[config.mk]
export PLATFORM = ihp-sg13g2
export DESIGN_NAME = keypad_scanner
export DESIGN_NICKNAME = d
export VERILOG_FILES = /design/src/rtl/keypad_scanner.sv
export SDC_FILE = /design/constraint.sdc
export NUM_CORES = 1
export LEC_CHECK = 0
export BUFFER_PORTS_ARGS = -buffer_cell sg13g2_buf_1
export CAP_MARGIN = 20
export CORE_ASPECT_RATIO = 1.2
export CORE_MARGIN = 20
export CORE_UTILIZATION = 40
export DETAILED_ROUTE_END_ITERATION = 7
export PLACE_DENSITY = 0.64
export SYNTH_ARGS = -nofsm -noshare
export SYNTH_HDL_FRONTEND = slang
export SYNTH_SLANG_ARGS = --single-unit
[constraint.sdc]
create_clock -name clk -period 1.9 [get_ports clk]
set_input_delay 0.475 -clock clk [delete_from_list [all_inputs] [get_ports clk]]
set_output_delay 0.475 -clock clk [all_outputs]
set_load 0.05 [all_outputs]
[src/rtl/keypad_scanner.sv]
// keypad_scanner: scans a ROWS x COLS key matrix by driving one column at a
// time, synchronises the row lines, resolves one candidate key per full scan
// frame, debounces across frames and queues press events in a small FIFO.
// Build option: define KEYPAD_RELEASE_EVT_EN to also queue release events
// (adds the key_release output and one bit per FIFO entry).
module keypad_scanner #(
  parameter int ROWS       = 4,
  parameter int COLS       = 4,
  parameter int SCAN_DIV   = 16,
  parameter int DEBOUNCE   = 3,
  parameter int FIFO_DEPTH = 4,
  localparam int KEY_W     = $clog2(ROWS * COLS),
  localparam int CW        = $clog2(COLS)
) (
  input  logic             clk,
  input  logic             reset,
  input  logic [ROWS-1:0]  rows,
  output logic [COLS-1:0]  cols,
  output logic [CW-1:0]    col_idx,
  output logic [KEY_W-1:0] key_code,
  output logic             key_valid,
  input  logic             key_ready,
  output logic             held,
  output logic [KEY_W-1:0] held_code,
  output logic             multi,
  output logic             overflow,
`ifdef KEYPAD_RELEASE_EVT_EN
  output logic             key_release,
`endif
  input  logic             clr_overflow
);

  localparam int DW = $clog2(SCAN_DIV);
  localparam int PW = $clog2(FIFO_DEPTH);
  localparam int NW = PW + 1;
`ifdef KEYPAD_RELEASE_EVT_EN
  localparam int FW = KEY_W + 1;
`else
  localparam int FW = KEY_W;
`endif

  // scan sequencing
  logic [ROWS-1:0]  r_rows_meta;
  logic [ROWS-1:0]  r_rows_sync;
  logic [DW-1:0]    r_dwell;
  logic [CW-1:0]    r_col_idx;
  logic [COLS-1:0]  r_cols;
  logic             w_scan_tick;
  logic             w_last_col;
  logic             w_frame_end;

  // per-column capture and frame accumulation
  logic             w_col_found;
  logic [KEY_W-1:0] w_col_code;
  logic [3:0]       w_col_hits;
  logic             r_acc_found;
  logic [KEY_W-1:0] r_acc_code;
  logic [1:0]       r_acc_hits;
  logic             w_take_col;
  logic             w_frm_found;
  logic [KEY_W-1:0] w_frm_code;
  logic [3:0]       w_hits_sum;
  logic             w_frm_multi;
  logic [1:0]       w_frm_hits;

  // debounce
  logic             r_prev_found;
  logic [KEY_W-1:0] r_prev_code;
  logic [3:0]       r_stable;
  logic             w_same;
  logic [3:0]       w_stable_next;
  logic             w_differs;
  logic             w_accept;
  logic             r_held;
  logic [KEY_W-1:0] r_held_code;
  logic             r_multi;

  // events and FIFO
  logic             w_push_req;
  logic [FW-1:0]    w_push_data;
  logic [FW-1:0]    r_mem [FIFO_DEPTH];
  logic [PW-1:0]    r_wr_ptr;
  logic [PW-1:0]    r_rd_ptr;
  logic [NW-1:0]    r_count;
  logic             r_key_valid;
  logic [FW-1:0]    r_key_head;
  logic             w_full;
  logic             w_pop;
  logic             w_push_ok;
  logic             w_drop;
  logic [PW-1:0]    w_rd_ptr_next;
  logic [NW-1:0]    w_count_next;
  logic [FW-1:0]    w_head_next;
  logic             r_overflow;

`ifdef KEYPAD_RELEASE_EVT_EN
  logic             r_pend_valid;
  logic [KEY_W-1:0] r_pend_code;
  logic             w_pend_set;
`endif

  assign w_scan_tick = (r_dwell == DW'(SCAN_DIV - 1));
  assign w_last_col  = (r_col_idx == CW'(COLS - 1));
  assign w_frame_end = w_scan_tick && w_last_col;

  // Two-flop row synchroniser plus the dwell counter and column rotation
  always_ff @(posedge clk) begin
    if (reset) begin
      r_rows_meta <= {ROWS{1'b0}};
      r_rows_sync <= {ROWS{1'b0}};
      r_dwell     <= {DW{1'b0}};
      r_col_idx   <= {CW{1'b0}};
      r_cols      <= COLS'(1'b1);
    end else begin
      r_rows_meta <= rows;
      r_rows_sync <= r_rows_meta;
      if (w_scan_tick) begin
        r_dwell   <= {DW{1'b0}};
        r_col_idx <= w_last_col ? {CW{1'b0}} : (r_col_idx + CW'(1'b1));
        r_cols    <= {r_cols[COLS-2:0], r_cols[COLS-1]};
      end else begin
        r_dwell   <= r_dwell + DW'(1'b1);
      end
    end
  end

  // Lowest pressed row in the driven column and the number of rows seen
  always_comb begin
    w_col_found = 1'b0;
    w_col_code  = {KEY_W{1'b0}};
    w_col_hits  = 4'd0;
    for (int i = ROWS - 1; i >= 0; i--) begin
      w_col_found = w_col_found | r_rows_sync[i];
      w_col_code  = r_rows_sync[i] ? (KEY_W'(i * COLS) + KEY_W'(r_col_idx)) : w_col_code;
      w_col_hits  = w_col_hits + {3'b000, r_rows_sync[i]};
    end
  end

  // Merge this column into the frame result and evaluate the debounce rule
  always_comb begin
    w_take_col    = w_col_found && (!r_acc_found || (w_col_code < r_acc_code));
    w_frm_found   = r_acc_found || w_col_found;
    w_frm_code    = w_take_col ? w_col_code : r_acc_code;
    w_hits_sum    = {2'b00, r_acc_hits} + w_col_hits;
    w_frm_multi   = (w_hits_sum >= 4'd2);
    w_frm_hits    = w_frm_multi ? 2'd2 : w_hits_sum[1:0];
    w_same        = (w_frm_found == r_prev_found) &&
                    (!w_frm_found || (w_frm_code == r_prev_code));
    w_stable_next = w_same ? ((r_stable == 4'd15) ? 4'd15 : (r_stable + 4'd1)) : 4'd1;
    w_differs     = (w_frm_found != r_held) || (w_frm_found && (w_frm_code != r_held_code));
    w_accept      = w_frame_end && (w_stable_next >= 4'(DEBOUNCE)) && w_differs;
  end

  // Frame accumulators, previous-frame candidate, stable count and debounced key
  always_ff @(posedge clk) begin
    if (reset) begin
      r_acc_found  <= 1'b0;
      r_acc_code   <= {KEY_W{1'b0}};
      r_acc_hits   <= 2'd0;
      r_prev_found <= 1'b0;
      r_prev_code  <= {KEY_W{1'b0}};
      r_stable     <= 4'd0;
      r_multi      <= 1'b0;
      r_held       <= 1'b0;
      r_held_code  <= {KEY_W{1'b0}};
    end else begin
      if (w_frame_end) begin
        r_acc_found  <= 1'b0;
        r_acc_code   <= {KEY_W{1'b0}};
        r_acc_hits   <= 2'd0;
        r_prev_found <= w_frm_found;
        r_prev_code  <= w_frm_code;
        r_stable     <= w_stable_next;
        r_multi      <= w_frm_multi;
      end else if (w_scan_tick) begin
        r_acc_found  <= w_frm_found;
        r_acc_code   <= w_frm_code;
        r_acc_hits   <= w_frm_hits;
      end
      if (w_accept) begin
        r_held      <= w_frm_found;
        r_held_code <= w_frm_found ? w_frm_code : {KEY_W{1'b0}};
      end
    end
  end

`ifdef KEYPAD_RELEASE_EVT_EN
  // Key change: release of the old key now, press of the new key one cycle later
  always_comb begin
    w_push_req  = 1'b0;
    w_push_data = {FW{1'b0}};
    w_pend_set  = 1'b0;
    if (r_pend_valid) begin
      w_push_req  = 1'b1;
      w_push_data = {1'b0, r_pend_code};
    end else if (w_accept && r_held) begin
      w_push_req  = 1'b1;
      w_push_data = {1'b1, r_held_code};
      w_pend_set  = w_frm_found;
    end else if (w_accept) begin
      w_push_req  = w_frm_found;
      w_push_data = {1'b0, w_frm_code};
    end else begin
      w_push_req  = 1'b0;
    end
  end

  // Holds the press that follows a release by one cycle
  always_ff @(posedge clk) begin
    if (reset) begin
      r_pend_valid <= 1'b0;
      r_pend_code  <= {KEY_W{1'b0}};
    end else begin
      r_pend_valid <= w_pend_set;
      if (w_pend_set) begin
        r_pend_code <= w_frm_code;
      end
    end
  end
`else
  // A newly accepted key is queued as a press; going back to no key queues nothing
  always_comb begin
    w_push_req  = w_accept && w_frm_found;
    w_push_data = w_frm_code;
  end
`endif

  // FIFO push/pop qualification, drop detection and next head value
  always_comb begin
    w_full        = (r_count == NW'(FIFO_DEPTH));
    w_pop         = r_key_valid && key_ready;
    w_push_ok     = w_push_req && (!w_full || w_pop);
    w_drop        = w_push_req && w_full && !w_pop;
    w_rd_ptr_next = w_pop ? (r_rd_ptr + PW'(1'b1)) : r_rd_ptr;
    w_count_next  = r_count + NW'(w_push_ok) - NW'(w_pop);
    if (w_count_next == {NW{1'b0}}) begin
      w_head_next = {FW{1'b0}};
    end else if (w_push_ok && (r_wr_ptr == w_rd_ptr_next)) begin
      w_head_next = w_push_data;
    end else begin
      w_head_next = r_mem[w_rd_ptr_next];
    end
  end

  // FIFO pointers, occupancy and the registered head view
  always_ff @(posedge clk) begin
    if (reset) begin
      r_wr_ptr    <= {PW{1'b0}};
      r_rd_ptr    <= {PW{1'b0}};
      r_count     <= {NW{1'b0}};
      r_key_valid <= 1'b0;
      r_key_head  <= {FW{1'b0}};
    end else begin
      if (w_push_ok) begin
        r_wr_ptr <= r_wr_ptr + PW'(1'b1);
      end
      r_rd_ptr    <= w_rd_ptr_next;
      r_count     <= w_count_next;
      r_key_valid <= (w_count_next != {NW{1'b0}});
      r_key_head  <= w_head_next;
    end
  end

  // FIFO storage; contents are don't-care while the occupancy is zero
  always_ff @(posedge clk) begin
    if (!reset && w_push_ok) begin
      r_mem[r_wr_ptr] <= w_push_data;
    end
  end

  // Sticky overflow; a drop in the same cycle wins over the clear request
  always_ff @(posedge clk) begin
    if (reset) begin
      r_overflow <= 1'b0;
    end else if (w_drop) begin
      r_overflow <= 1'b1;
    end else if (clr_overflow) begin
      r_overflow <= 1'b0;
    end
  end

  assign cols      = r_cols;
  assign col_idx   = r_col_idx;
  assign key_code  = r_key_head[KEY_W-1:0];
  assign key_valid = r_key_valid;
  assign held      = r_held;
  assign held_code = r_held_code;
  assign multi     = r_multi;
  assign overflow  = r_overflow;
`ifdef KEYPAD_RELEASE_EVT_EN
  assign key_release = r_key_head[KEY_W];
`endif

endmodule

[ihp-sg13g2_excerpts/config.mk]
# From ihp-sg13g2/config.mk (excerpt)
# A value set with ?= is a default, which the design's own settings replace.
export DONT_USE_CELLS += \
sg13g2_lgcp_1 \
sg13g2_sighold \
sg13g2_slgcp_1 \
sg13g2_dfrbp_2
export IO_PLACER_V ?= Metal2
export IO_PLACER_H ?= Metal3
export CORE_MARGIN ?= 17.5
export PLACE_DENSITY ?= 0.65
export MIN_ROUTING_LAYER    ?= Metal2
export MAX_ROUTING_LAYER    ?= Metal5
[ihp-sg13g2_excerpts/tech.lef]
# From ihp-sg13g2/lef/sg13g2_tech.lef (excerpt)
LAYER Metal2
  TYPE ROUTING ;
  DIRECTION VERTICAL ;
  PITCH 0.48 ;
  WIDTH 0.20 ;
END Metal2
LAYER Metal3
  TYPE ROUTING ;
  DIRECTION HORIZONTAL ;
  PITCH 0.42 ;
  WIDTH 0.20 ;
END Metal3
LAYER Metal4
  TYPE ROUTING ;
  DIRECTION VERTICAL ;
  PITCH 0.48 ;
  WIDTH 0.20 ;
END Metal4
LAYER Metal5
  TYPE ROUTING ;
  DIRECTION HORIZONTAL ;
  PITCH 0.42 ;
  WIDTH 0.20 ;
END Metal5
# From ihp-sg13g2/lef/sg13g2_stdcell.lef (excerpt)
SITE CoreSite
  CLASS CORE ;
  SIZE 0.48 BY 3.78 ;
END CoreSite
[ihp-sg13g2_excerpts/setRC.tcl]
# From ihp-sg13g2/setRC.tcl (excerpt)
# Resistance in kohm and capacitance in pF, per um of wire. Final timing uses extracted values instead.
set_layer_rc -layer Metal2 -resistance 2.53519E-03 -capacitance 1.69121E-04
set_layer_rc -layer Metal3 -resistance 1.54329E-03 -capacitance 1.82832E-04
set_layer_rc -layer Metal4 -resistance 6.31424E-04 -capacitance 1.66454E-04
set_layer_rc -layer Metal5 -resistance 6.84051E-04 -capacitance 8.57431E-05
set_wire_rc -signal -resistance 2.07259E-03 -capacitance 1.73072E-04
set_wire_rc -clock -resistance 2.48603E-03 -capacitance 1.44812E-04
[ihp-sg13g2_excerpts/cells.lib]
/* An excerpt, not the whole library; the values are those that the flow read. Cells: for some kinds
   of gate, the type with the most instances after synthesis of run 1. It also covers part of the
   worst setup path after layout of run 1. Delay tables are given for some arcs of that path, cut to
   the rows and columns near its slews and loads. Where several tables fit an arc's edges, the
   slowest sets its delay; tables that set no delay on this path are left out. Further tables are
   examples, with their first few index points only. Other cells, attributes and tables are omitted.
   */
/* ihp-sg13g2/lib/sg13g2_stdcell_typ_1p20V_25C.lib */
library (sg13g2_stdcell_typ_1p20V_25C) {
  delay_model : table_lookup;
  capacitive_load_unit (1,pf);
  leakage_power_unit : "1pW";
  time_unit : "1ns";
  voltage_unit : "1V";
  nom_temperature : 25;
  nom_voltage : 1.2;
  operating_conditions (sg13g2_stdcell_typ_1p20V_25C) {
    process : 1;
    temperature : 25;
    voltage : 1.2;
  }
  lu_table_template (TIMING_DELAY_7x7ds1) {
    variable_1 : input_net_transition;
    variable_2 : total_output_net_capacitance;
  }
  power_lut_template (passive_POWER_7x1ds1) {
    variable_1 : input_transition_time;
  }
  cell (sg13g2_a21oi_1) {
    area : 9.072;
    cell_leakage_power : 114.477;
    pin (Y) {
      direction : "output";
      function : "!((A1*A2)+B1)";
    }
    pin (A1) {
      direction : "input";
      capacitance : 0.00301392;
    }
    pin (A2) {
      direction : "input";
      capacitance : 0.00304949;
    }
    pin (B1) {
      direction : "input";
      capacitance : 0.00287829;
    }
  }
  cell (sg13g2_a221oi_1) {
    area : 14.5152;
    pin (Y) {
      direction : "output";
      function : "!((A1*A2)+(B1*B2)+C1)";
      timing () {
        related_pin : "B1";
        timing_sense : negative_unate;
        timing_type : combinational;
        when : "(A1 * !A2 * B2 * !C1)";
        cell_rise (TIMING_DELAY_7x7ds1) {
          index_1 ("0.0186, 0.0966");
          index_2 ("0.001, 0.0234");
          values ( \
            "0.0954356, 0.296232", \
            "0.122105, 0.32595" \
          );
        }
      }
    }
    pin (A1) {
      direction : "input";
      capacitance : 0.00296655;
    }
    pin (A2) {
      direction : "input";
      capacitance : 0.00300247;
    }
    pin (B1) {
      direction : "input";
      capacitance : 0.00292453;
    }
    pin (B2) {
      direction : "input";
      capacitance : 0.00302059;
    }
    pin (C1) {
      direction : "input";
      capacitance : 0.0028559;
    }
  }
  cell (sg13g2_buf_1) {
    area : 7.2576;
    pin (X) {
      direction : "output";
      function : "A";
      timing () {
        related_pin : "A";
        timing_sense : positive_unate;
        timing_type : combinational;
        cell_fall (TIMING_DELAY_7x7ds1) {
          index_1 ("0.0186, 0.0966, 0.174");
          index_2 ("0.001, 0.0234, 0.039");
          values ( \
            "0.0526983, 0.107891, 0.142774", \
            "0.0854813, 0.142136, 0.177085", \
            "0.105421, 0.163464, 0.198522" \
          );
        }
      }
    }
    pin (A) {
      direction : "input";
      capacitance : 0.00226339;
    }
  }
  cell (sg13g2_dfrbpq_1) {
    area : 48.9888;
    cell_leakage_power : 510.516;
    pin (Q) {
      direction : "output";
      function : "IQ";
    }
    pin (CLK) {
      direction : "input";
      capacitance : 0.00276968;
      internal_power () {
        rise_power (passive_POWER_7x1ds1) {
          index_1 ("0.0186, 0.0966");
          values ( \
            "0.0110468, 0.0106605" \
          );
        }
      }
    }
    pin (D) {
      direction : "input";
      capacitance : 0.00141962;
    }
    pin (RESET_B) {
      direction : "input";
      capacitance : 0.00508666;
    }
    ff (IQ,IQN) {
      clear : "RESET_B'";
      clocked_on : "CLK";
      next_state : "D";
    }
  }
  cell (sg13g2_dfrbpq_2) {
    area : 50.8032;
    pin (Q) {
      direction : "output";
      function : "IQ";
      timing () {
        related_pin : "CLK";
        timing_sense : non_unate;
        timing_type : rising_edge;
        cell_fall (TIMING_DELAY_7x7ds1) {
          index_1 ("0.0186, 0.0966");
          index_2 ("0.001, 0.0468");
          values ( \
            "0.166796, 0.229169", \
            "0.204373, 0.266674" \
          );
        }
      }
    }
    pin (CLK) {
      direction : "input";
      capacitance : 0.00277906;
    }
    pin (D) {
      direction : "input";
      capacitance : 0.00142328;
    }
    pin (RESET_B) {
      direction : "input";
      capacitance : 0.00513072;
    }
    ff (IQ,IQN) {
      clear : "RESET_B'";
      clocked_on : "CLK";
      next_state : "D";
    }
  }
  cell (sg13g2_nor2_1) {
    area : 7.2576;
    cell_leakage_power : 82.9235;
    pin (Y) {
      direction : "output";
      function : "!(A+B)";
    }
    pin (A) {
      direction : "input";
      capacitance : 0.00304068;
    }
    pin (B) {
      direction : "input";
      capacitance : 0.00291906;
    }
  }
  cell (sg13g2_or4_1) {
    area : 14.5152;
    pin (X) {
      direction : "output";
      function : "(A+B+C+D)";
      timing () {
        related_pin : "D";
        timing_sense : positive_unate;
        timing_type : combinational;
        cell_fall (TIMING_DELAY_7x7ds1) {
          index_1 ("0.0186, 0.0966, 0.174");
          index_2 ("0.001, 0.0234");
          values ( \
            "0.140717, 0.227439", \
            "0.166576, 0.253652", \
            "0.190548, 0.278023" \
          );
        }
      }
    }
    pin (A) {
      direction : "input";
      capacitance : 0.00258785;
    }
    pin (B) {
      direction : "input";
      capacitance : 0.00249715;
    }
    pin (C) {
      direction : "input";
      capacitance : 0.00246439;
    }
    pin (D) {
      direction : "input";
      capacitance : 0.00238229;
    }
  }
  cell (sg13g2_xor2_1) {
    area : 14.5152;
    pin (X) {
      direction : "output";
      function : "(A^B)";
      timing () {
        related_pin : "B";
        timing_sense : positive_unate;
        timing_type : combinational;
        when : "!A";
        cell_fall (TIMING_DELAY_7x7ds1) {
          index_1 ("0.0186, 0.0966, 0.174");
          index_2 ("0.001, 0.0234, 0.039");
          values ( \
            "0.0809645, 0.141876, 0.177067", \
            "0.112178, 0.174534, 0.210026", \
            "0.133433, 0.197358, 0.233275" \
          );
        }
      }
    }
    pin (A) {
      direction : "input";
      capacitance : 0.00574527;
    }
    pin (B) {
      direction : "input";
      capacitance : 0.00513561;
    }
  }
}
=== Use of the excerpt's cells after synthesis of run 1 ===
{| class="wikitable"
|+ Cells by type
! cell !! number !! total area (um^2)
|-
| dfrbpq_1 || 69 || 3380.2
|-
| nor2_1 || 57 || 413.7
|-
| a21oi_1 || 32 || 290.3
|-
| buf_1 || 16 || 116.1
|-
| xor2_1 || 8 || 116.1
|-
| or4_1 || 7 || 101.6
|-
| a221oi_1 || 5 || 72.6
|-
| other types (28) || 204 || 2278.7
|-
| total || 398 || 6769.3
|}

=== Slew, load and delay along the final worst setup path of run 1 ===
Loads are pin plus wire capacitance. Wire resistance can move a delay away from a plain table lookup.

* Kind: register to register
* Launch clock arrival: 0.3392 ns

{| class="wikitable"
|+ Arc by arc
! cell !! arc !! edge in and out !! input wire delay (ns) !! input transition (ns) !! fanout !! load capacitance (pF) !! arc delay (ns)
|-
| dfrbpq_2 || CLK->Q || rise->fall || 0.0000 || 0.0337 || 8 || 0.0388 || 0.2248
|-
| buf_8 || A->X || fall->fall || 0.0008 || 0.0722 || 2 || 0.0080 || 0.0910
|-
| or4_1 || D->X || fall->fall || 0.0001 || 0.0206 || 3 || 0.0200 || 0.2145
|-
| and2_1 || B->X || fall->fall || 0.0005 || 0.1000 || 2 || 0.0096 || 0.1204
|-
| a221oi_1 || B1->Y || fall->rise || 0.0001 || 0.0407 || 1 || 0.0047 || 0.1360
|-
| nand3_1 || A->Y || rise->fall || 0.0000 || 0.1274 || 2 || 0.0087 || 0.1289
|-
| xor2_1 || B->X || fall->fall || 0.0000 || 0.1062 || 2 || 0.0075 || 0.1329
|-
| buf_1 || A->X || fall->fall || 0.0001 || 0.0743 || 1 || 0.0037 || 0.0828
|-
| or4_1 || C->X || fall->fall || 0.0000 || 0.0233 || 2 || 0.0083 || 0.1959
|-
| a221oi_1 || A1->Y || fall->rise || 0.0001 || 0.0569 || 2 || 0.0095 || 0.1968
|-
| buf_2 || A->X || rise->rise || 0.0001 || 0.1803 || 8 || 0.0350 || 0.1729
|-
| nand3_1 || C->Y || rise->fall || 0.0006 || 0.0834 || 1 || 0.0049 || 0.1030
|-
| a21oi_1 || A1->Y || fall->rise || 0.0000 || 0.0911 || 1 || 0.0031 || 0.0837
|}

* Arrival: 2.2254 ns
* Required time: 2.1118 ns
* Slack: -0.1135 ns

==> results.tsv, run 1 <==
metric	value	unit
Power Density	384	nW/um2
Setup WS pre-CTS	-0.128	ns
GR Overflow Total	0	
grt Metal3 use	0.0902	
Fill cells	943	
global routing's busiest layer	Metal2	
outcome	finished, violations left	
cells on worst reg2reg path	12	
Clk pin slew, worst setup/hold paths	0.03	ns
maximum clock path buffer count	2	
hold path depth	1	
initial core utilization	0.420	
total routed wirelength	12.5	mm
worst vdd ir	0.00670	V
vias	3241	
PortBufs	25	
cell family with most CP delay	simple AND/OR/NAND/NOR gates	
Metal2 WL	6.99	mm
TritonCTS Sinks	69	
Final Hold Slack	0.259	ns
drt first pass iters	4	
Max Cap Violations	0	
Final Skew	0.00404	ns
ANT nets after route	0	
#FFs+latches synth	69	
Setup crit end kind	register	
Detailed Route Iter0 Violations	131	
Setup Crit Path Kind	register to register	
max-slew violation count	0	
arrival time at the worst endpoint	2.23	ns
Antenna Cells	0	
DP HPWL	9.17	mm
Root Driver	buf_4	
Req. time, crit path	2.11	ns
worst path bufs/invs	3	
RSZ-0062 raised after global routing	yes	
commonest non-fill, non-tap cells in the layout	buf_1, tiehi, dfrbpq_1	
die height	183	um
crit path capture	held_code[2]	
crit start category	register	
Final #Nets	596	
GR Util Metal4	0.000315	
placed inst area	7850	um2
register area share after synthesis	0.499	
htree depth	4	
wire per inst	20.7	um
max-fanout violation count	1	
Final Core Density	0.534	
syn avg cell area	17.0	um2
violated checks	max-fanout violations, negative setup slack	
crit share post-route	1.06	
Worst-Skew Late Latency	0.34	ns
CTS Hold Bufs	0	
post-synth top area share	0.499	
Hold Vio Cnt, Final	0	
grt Metal2 use	0.167	
vias per cell	5.39	
Leakage	504	nW
Mapped Area	6770	um2
r2r endpoint	held_code[2]	
Reg-to-Reg Start	r_rows_sync[1]	
R2R setup slack	-0.11	ns
Most used DFF post-synth	dfrbpq_1	
# rows	36	
GP Congestion	0.499	
Crit Path Max Fanout	8	
CTS tree	done	
Routed Metal4 length	474	um
maximum number of pins on one net before global-route repair	17	
final setup violation count	29	
crit-path cells	buf_8 -> or4_1 -> and2_1 -> a221oi_1 -> nand3_1 -> xor2_1 -> buf_1 -> or4_1 -> a221oi_1 -> buf_2 -> nand3_1 -> a21oi_1	
fin area	8620	um2
slowest CP cell	dfrbpq_2	
Die Area	29000	um2
min Tclk post-route	2.01	ns
Layout area overhead	27.3	%
Tapcell Cnt	0	
Synth area leader	dfrbpq_1	
antenna violations before repair	0	
Slew Limit Headroom	0.875	
Min-Delay Path Class	register to register	
Crit path depth	12	
fmax	497	MHz
Setup crit start	r_rows_sync[1]	
Synth area leaders	dfrbpq_1, mux2_1, nor2_1	
DRC viols	0	
Yosys cell types	35	
Core Area	16100	um2
Total GRT Usage	0.0618	
Metal3 wire length	5.00	mm
commonest non-fill, non-tap cell in the layout	buf_1	
CTS Buf Count	17	
Post-Syn Instances	398	
worst-margin pin slew	0.314	ns
num ports	26	
global-route wire length before repair	20.3	mm
Synth Warn #	1	
Setup WS post-layout	-0.114	ns
CP peak stage delay	0.22	ns
number of global-route vias before repair	3262	
Die Span X	159	um
fraction of layout cells with a size suffix above 1	0.111	
Yosys cell counts (4+ instances only):
master    instances
a21oi_1          32
a221oi_1          5
a22oi_1           5
and2_1            9
buf_1            16
dfrbpq_1         69
inv_1            21
mux2_1           24
mux4_1            4
nand2_1          21
nand2b_1         10
nand3_1          16
nand3b_1          4
nand4_1           5
nor2_1           57
nor2b_1          11
nor3_1           18
o21ai_1          16
or2_1             7
or4_1             7
xnor2_1          11
xor2_1            8
registers in the layout, summed over array words and instances, names as in the netlist, 2 cells and up:
register     count
r_acc_hits       2
cols             4
key_code         4
r_mem           16
r_acc_code       4
r_stable         4
r_rows_meta      4
r_dwell          4
held_code        4
r_rd_ptr         2
r_rows_sync      4
col_idx          2
r_prev_code      4
r_wr_ptr         2
r_count          3
cell type report:
| type | count | area [um2] | area share |
|---|---|---|---|
| Sequential cell | 69 | 3390 | 0.393 |
| Clock buffer | 21 | 421 | 0.0488 |
| Timing Repair Buffer | 125 | 998 | 0.116 |
| Tie cell | 69 | 501 | 0.0581 |
| Clock inverter | 11 | 59.9 | 0.00695 |
| Inverter | 21 | 114 | 0.0133 |
| Multi-Input combinational cell | 285 | 3140 | 0.364 |
cells by family (layout without fill, tap and decap cells):
| group | after synthesis | in the layout | synth area share |
|---|---|---|---|
| AOI/OAI and AO/OA | 61 | 61 | 0.0887 |
| xor gates and xnor gates | 19 | 19 | 0.0407 |
| muxes | 28 | 28 | 0.0868 |
| other | 1 | 69 | 0.00107 |
| buffers and inverters | 43 | 178 | 0.0501 |
| DFF | 69 | 69 | 0.499 |
| and+or+nand+nor | 177 | 177 | 0.233 |
layer usage:
layer / share of wire / vias to the layer above
Metal4: 0.038 / 0
Metal5: 0 / -
Metal1: - / 1759
Metal2: 0.56 / 1394
Metal3: 0.40 / 88
through the flow:
stage | instances | TNS, ns | power, mW
2_1_floorplan | 466 | -2.08 | 2.15
3_3_place_gp | 550 | -0.820 | 2.19
3_5_place_dp | 550 | -2.09 | 2.20
4_1_cts | 591 | -0.521 | 3.32
5_1_grt | 601 | -6.04 | 3.43
6_report | 601 | -1.83 | 3.31
what timing repair did:
| action | in CTS | in global routing |
|---|---|---|
| gates cloned | 0 | 0 |
| setup buffers | 11 | 10 |
| pin swaps | 29 | 18 |
| endpoints found under the setup margin | 30 | 36 |
| gates resized for setup | 19 | 17 |
how the worst min path moves through the flow:
stage                     end            from
6_report       r_rows_sync[1]  r_rows_meta[1]
3_5_place_dp   r_rows_sync[1]  r_rows_meta[1]
5_1_grt        r_rows_meta[3]         rows[3]
3_3_place_gp   r_rows_sync[0]  r_rows_meta[0]
4_1_cts        r_rows_meta[1]         rows[1]
2_1_floorplan  r_rows_sync[0]  r_rows_meta[0]
power by group:
group | internal [mW] | switching, mW
Combinational | 0.0839 | 0.108
Clock | 0.676 | 0.440
Sequential | 1.99 | 0.0132
Total | 2.75 | 0.562
No activity file was read; power rests on OpenSTA's default activity.
==> run 2, diff against run 1 <==
--- a/config.mk
+++ b/config.mk
@@ -11,7 +11,7 @@
 export CORE_MARGIN = 20
 export CORE_UTILIZATION = 40
 export DETAILED_ROUTE_END_ITERATION = 7
-export PLACE_DENSITY = 0.64
+export PLACE_DENSITY_LB_ADDON = 0.2
 export SYNTH_ARGS = -nofsm -noshare
 export SYNTH_HDL_FRONTEND = slang
 export SYNTH_SLANG_ARGS = --single-unit
==> run 2 against run 1 <==
The run still ends with max-fanout violations, negative setup slack unresolved. Sequential share of layout area fell by 0.12 points. First-iteration DRC count rose by 1.5%. Clock skew is 0.0034 ns higher. Routed wire length increased by 4.4%. Register-to-register slack got worse by 0.03 ns. Power down 1.3%. Largest cell class unchanged.
==> results.tsv, run 2 (synthesized netlist as in run 1, its figures left out) <==
metric	value	unit	change
vias per cell	5.54		+2.7%
drt first pass iters	4		unchanged
share of power burned in registers	0.613		+0.008
dpl cells	547		-0.55%
Final #Nets	593		-0.50%
DP HPWL	9.53	mm	+4.0%
Final Core Density	0.536		+0.00157
Power Density	378	nW/um2	-1.6%
Leakage	502	nW	-0.32%
min Tclk post-route	2.04	ns	+0.0273 ns
non-filler cells, final	594		-1.2%
fmax	490	MHz	-1.3%
sw power	0.543	mW	-3.4%
Die Span X	159	um	unchanged
commonest non-fill, non-tap cells in the layout	buf_1, tiehi, dfrbpq_1		
CTS tree	done		
# rows	36		unchanged
Layout area overhead	27.7	%	
maximum number of pins on one net before global-route repair	17		unchanged
antenna violations before repair	0		unchanged
Slew Limit Headroom	0.867		-0.00817
TritonCTS Sinks	69		unchanged
Core Area	16100	um2	unchanged
num ports	26		unchanged
Largest Register	r_mem		
ANT nets after route	0		unchanged
global-route wire length before repair	20.5	mm	+1.1%
number of global-route vias before repair	3257		-0.15%
Antenna Cells	0		unchanged
clock power share	0.328		-0.009
GR Overflow Total	0		unchanged
vias	3291		+1.5%
CP peak stage delay	0.27	ns	+0.05 ns
Comb power frac	0.060		+0.002
htree depth	4		unchanged
cell family with most CP delay	compound AO/OA/AOI/OAI gates		
Min-Delay Path Class	register to register		
Setup Crit Path Kind	register to register		
Detailed Route Iter0 Violations	133		+1.5%
Clk pin slew, worst setup/hold paths	0.03	ns	about the same
Crit Path Max Fanout	8		unchanged
maximum clock path buffer count	2		unchanged
GP Congestion	0.492		-1.4%
final setup violation count	31		+6.9%
max-fanout violation count	1		unchanged
initial core utilization	0.420		unchanged
fraction of layout cells with a size suffix above 1	0.125		+0.0131
slowest CP cell	mux2_2		
Switching Fraction	0.166		-0.00365
DRC viols	0		unchanged
Req. time, crit path	2.11	ns	about the same
wire per inst	21.9	um	+5.6%
Total GRT Usage	0.0622		+0.000374
Setup crit end kind	register		
CTS Hold Bufs	0		unchanged
worst-margin pin slew	0.334	ns	+0.0205 ns
die height	183	um	unchanged
crit share post-route	1.07		+0.0144
violated checks	max-fanout violations, negative setup slack		
Worst-Skew Late Latency	0.33	ns	about the same
outcome	finished, violations left		
worst path bufs/invs	3		unchanged
Final Skew	0.00741	ns	+0.00336 ns
worst vdd ir	0.00617	V	-7.9%
Hold Vio Cnt, Final	0		unchanged
max-slew violation count	0		unchanged
max reg flops	16		unchanged
Setup WS post-layout	-0.141	ns	-0.0273 ns
Int Pwr	2.72	mW	-0.88%
PortBufs	25		unchanged
total routed wirelength	13.0	mm	+4.4%
Max Cap Violations	0		unchanged
crit start category	register		
CTS Buf Count	17		unchanged
Die Area	29000	um2	unchanged
crit-path cells	buf_1 -> nor2b_2 -> o21ai_1 -> a22oi_1 -> a221oi_1 -> mux2_2 -> xor2_1 -> or4_1 -> a221oi_1 -> buf_2 -> buf_2 -> nand2b_1 -> a21oi_1		
Tapcell Cnt	0		unchanged
arrival time at the worst endpoint	2.25	ns	+0.02 ns
Root Driver	buf_4		
RSZ-0062 raised after global routing	yes		
commonest non-fill, non-tap cell in the layout	buf_1		
==> run 2: cell types whose count changed in the layout (fill, tap and decap cells not counted), moves of 3 or more <==
cell    before  now
buf_1      107   97
buf_8       18   21
nor3_1      12    9
nor3_2       7   10
==> run 2: cell type report <==
| class | count | area [um2] |
|---|---|---|
| Clock buffer | 17 | 392 |
| Tie cell | 69 | 501 |
| Fill cell | 948 | 7490 |
| Inverter | 21 | 114 |
| Timing Repair Buffer | 122 | 1030 |
| Clock inverter | 11 | 59.9 |
| Sequential cell | 69 | 3390 |
| Multi-Input combinational cell | 285 | 3160 |
==> run 2: routing by layer <==
metal	vias up	track usage	routed length, um	share of wire
Metal1	1744	-	-	-
Metal5	-	0	0	0
Metal2	1434	0.174	7600	0.58
Metal3	113	0.0858	4840	0.37
Metal4	0	0.000630	562	0.043
==> run 2: worst paths after layout <==
check / end / slack (ns) / from / cells after the start
worst max-delay path: held_code[2] / -0.14 / r_rows_sync[2] / 13
worst min-delay path: r_rows_sync[1] / 0.26 / r_rows_meta[1] / 1
worst max register to register: held_code[2] / -0.14 / r_rows_sync[2] / 13
worst min register to register: r_rows_sync[1] / 0.26 / r_rows_meta[1] / 1
==> run 2: stage by stage <==
step / hold slack, ns / total power [mW] / worst slack, ns / instance area, um2 / setup TNS (ns)
5_1_grt: 0.246 / 3.38 / -0.242 / 8640 / -6.57
3_3_place_gp: 0.248 / 2.19 / -0.112 / 7820 / -2.12
4_1_cts: 0.260 / 3.28 / -0.116 / 8440 / -2.35
6_report: 0.260 / 3.27 / -0.141 / 8640 / -2.94
2_1_floorplan: 0.246 / 2.15 / -0.119 / 7290 / -2.08
3_5_place_dp: 0.250 / 2.19 / -0.189 / 7820 / -3.69
==> run 2: timing repair <==
item	in CTS	in global routing
pin swaps	26	27
gates resized for setup	17	27
setup endpoints to repair	32	35
setup buffers	12	10
==> run 2: power groups by stage <==
stage                     combinational (mW)  sequential (mW)  clock (mW)
after detailed placement               0.174             2.02           0
final                                  0.195             2.00        1.07
after CTS                              0.180             2.00        1.10
after floorplan                        0.128             2.02           0
after global placement                 0.172             2.02           0
after global routing                   0.215             2.00        1.16
==> run 3, diff against run 2 <==
==> constraint.sdc (replaced) <==
create_clock -name clk -period 2.4 [get_ports clk]
set_input_delay 0.6 -clock clk [delete_from_list [all_inputs] [get_ports clk]]
set_output_delay 0.6 -clock clk [all_outputs]
set_load 0.05 [all_outputs]
==> run 3 against run 2 <==
The flow finishes with violations (max-fanout violations). Combinational power fell by 35%. Register-to-register slack gained 0.28 ns. Setup slack improved by 0.28 ns. Critical path type unchanged. Critical endpoint is now key_code[3]. Largest cell class unchanged.
==> results.tsv, run 3 (synthesized netlist as in run 1, its figures left out) <==
metric	value	unit	change
PortBufs	25		unchanged
Hold Vio Cnt, Final	0		unchanged
min Tclk post-route	2.26	ns	+0.222 ns
DRC viols	0		unchanged
Max Cap Violations	0		unchanged
violated checks	max-fanout violations		
DP HPWL	8.87	mm	-6.9%
crit-path cells	nor2b_2 -> o21ai_1 -> a22oi_1 -> a221oi_1 -> mux2_2 -> and2_1 -> a22oi_1 -> buf_1 -> or4_1 -> nand3_1 -> nor3_1		
CTS Buf Count	17		unchanged
Worst-Skew Late Latency	0.33	ns	about the same
Root Driver	buf_4		
Final #Nets	527		-11%
fraction of layout cells with a size suffix above 1	0.0473		-0.0772
Req. time, crit path	2.60	ns	+0.49 ns
worst-margin pin slew	0.368	ns	+0.0340 ns
global-route wire length before repair	18.4	mm	-10%
maximum clock path buffer count	2		unchanged
max reg flops	16		unchanged
Min-Delay Path Class	register to register		
Power Density	323	nW/um2	-15%
Detailed Route Iter0 Violations	156		+17%
Total GRT Usage	0.0561		-0.00615
Antenna Cells	0		unchanged
arrival time at the worst endpoint	2.46	ns	+0.21 ns
number of global-route vias before repair	2987		-8.3%
GR Overflow Total	0		unchanged
Final Skew	0.00363	ns	-0.00377 ns
commonest non-fill, non-tap cells in the layout	dfrbpq_1, tiehi, nor2_1		
Fill cells	993		+4.7%
GP Congestion	0.490		-0.45%
Slew Limit Headroom	0.853		-0.0136
slowest CP cell	mux2_2		
Setup crit end kind	register		
htree depth	4		unchanged
Final TNS setup	0	ns	+2.94 ns
vias per cell	5.65		+1.9%
max-fanout violation count	1		unchanged
antenna violations before repair	0		unchanged
CTS tree	done		
TritonCTS Sinks	69		unchanged
crit start category	register		
Leakage	535	nW	+6.5%
max-slew violation count	0		unchanged
Die Span X	159	um	unchanged
CTS Hold Bufs	0		unchanged
RSZ-0062 raised after global routing	no		
Core Area	16100	um2	unchanged
# rows	36		unchanged
CP peak stage delay	0.26	ns	about the same
Setup Crit Path Kind	register to register		
crit share post-route	0.943		-0.131
drt first pass iters	4		unchanged
Die Area	29000	um2	unchanged
wire per inst	21.9	um	about the same
fmax	442	MHz	-9.8%
initial core utilization	0.420		unchanged
vias	2982		-9.4%
Crit Path Max Fanout	7		-1
ANT nets after route	0		unchanged
total routed wirelength	11.6	mm	-11%
worst vdd ir	0.00840	V	+36%
num ports	26		unchanged
die height	183	um	unchanged
maximum number of pins on one net before global-route repair	17		unchanged
Final Hold Slack	0.260	ns	-0.000457 ns
most used cell along the critical path	a22oi_1		
outcome	finished, violations left		
Largest Register	r_mem		
Tapcell Cnt	0		unchanged
Clk pin slew, worst setup/hold paths	0.03	ns	about the same
Layout area overhead	16.8	%	
final setup violation count	0		-100%
==> run 3: cell types whose count changed in the layout (fill, tap and decap cells not counted), moves of 4 or more <==
cell and delta:
a21oi_1 +4, a21oi_2 -4, buf_2 -14, dfrbpq_1 +5
buf_4 -5, buf_1 -42, dfrbpq_2 -5, buf_8 -5
nor3_1 +9, nor3_2 -9
==> run 3: metal layers <==
layer / track usage / routed length (um)
Metal2: 0.150 / 6530
Metal3: 0.0829 / 4790
Metal4: 0 / 248
Metal5: 0 / 0
==> run 3: stage by stage <==
stage / utilization / setup WS [ns] / instance area, um2 / total power [mW] / std cells
after floorplan: - / 0.285 / 7260 / 1.70 / 466
after global placement: 0.460 / 0.108 / 7420 / 1.72 / 497
after detailed placement: 0.460 / 0.0992 / 7420 / 1.73 / 497
after CTS: 0.488 / 0.0778 / 7870 / 2.58 / 525
after global routing: 0.490 / 0.0113 / 7910 / 2.64 / 528
final: 0.490 / 0.137 / 7910 / 2.55 / 528
==> run 3: critical path, delay by kind of cell, from the launching register on <==
kind            cells  cell delay, ns
flops               1            0.23
mux                 1            0.26
compound gates      4            0.81
buf+inv             1            0.18
simple gates        5            0.64
==> run 3: cell type report <==
cell class | count | area (um2) | area share
tie | 69 | 501 | 0.0633
multi-input combinational | 285 | 3050 | 0.386
timing repair buffer | 56 | 408 | 0.0516
clock inverter | 11 | 59.9 | 0.00757
inverter | 21 | 114 | 0.0145
sequential | 69 | 3380 | 0.428
clock buffer | 17 | 392 | 0.0496
==> run 3: worst paths after layout <==
check / startpoint / to / slack (ns) / cells past startpoint
worst max-delay path: r_rows_sync[3] / key_code[3] / 0.14 / 11
worst min-delay path: r_rows_meta[3] / r_rows_sync[3] / 0.26 / 1
worst max register to register: r_rows_sync[3] / key_code[3] / 0.14 / 11
worst min register to register: r_rows_meta[3] / r_rows_sync[3] / 0.26 / 1
==> run 3: power breakdown <==
part           switching (mW)  internal [mW]
Combinational          0.0752         0.0518
Sequential             0.0100           1.57
Clock                   0.327          0.516
Total                   0.412           2.14
==> run 3: repair_timing <==
item,CTS,global route
endpoints found under the setup margin,0,24
setup buffers,0,3
gates resized for setup,0,3
endpoints found under the hold margin,0,0
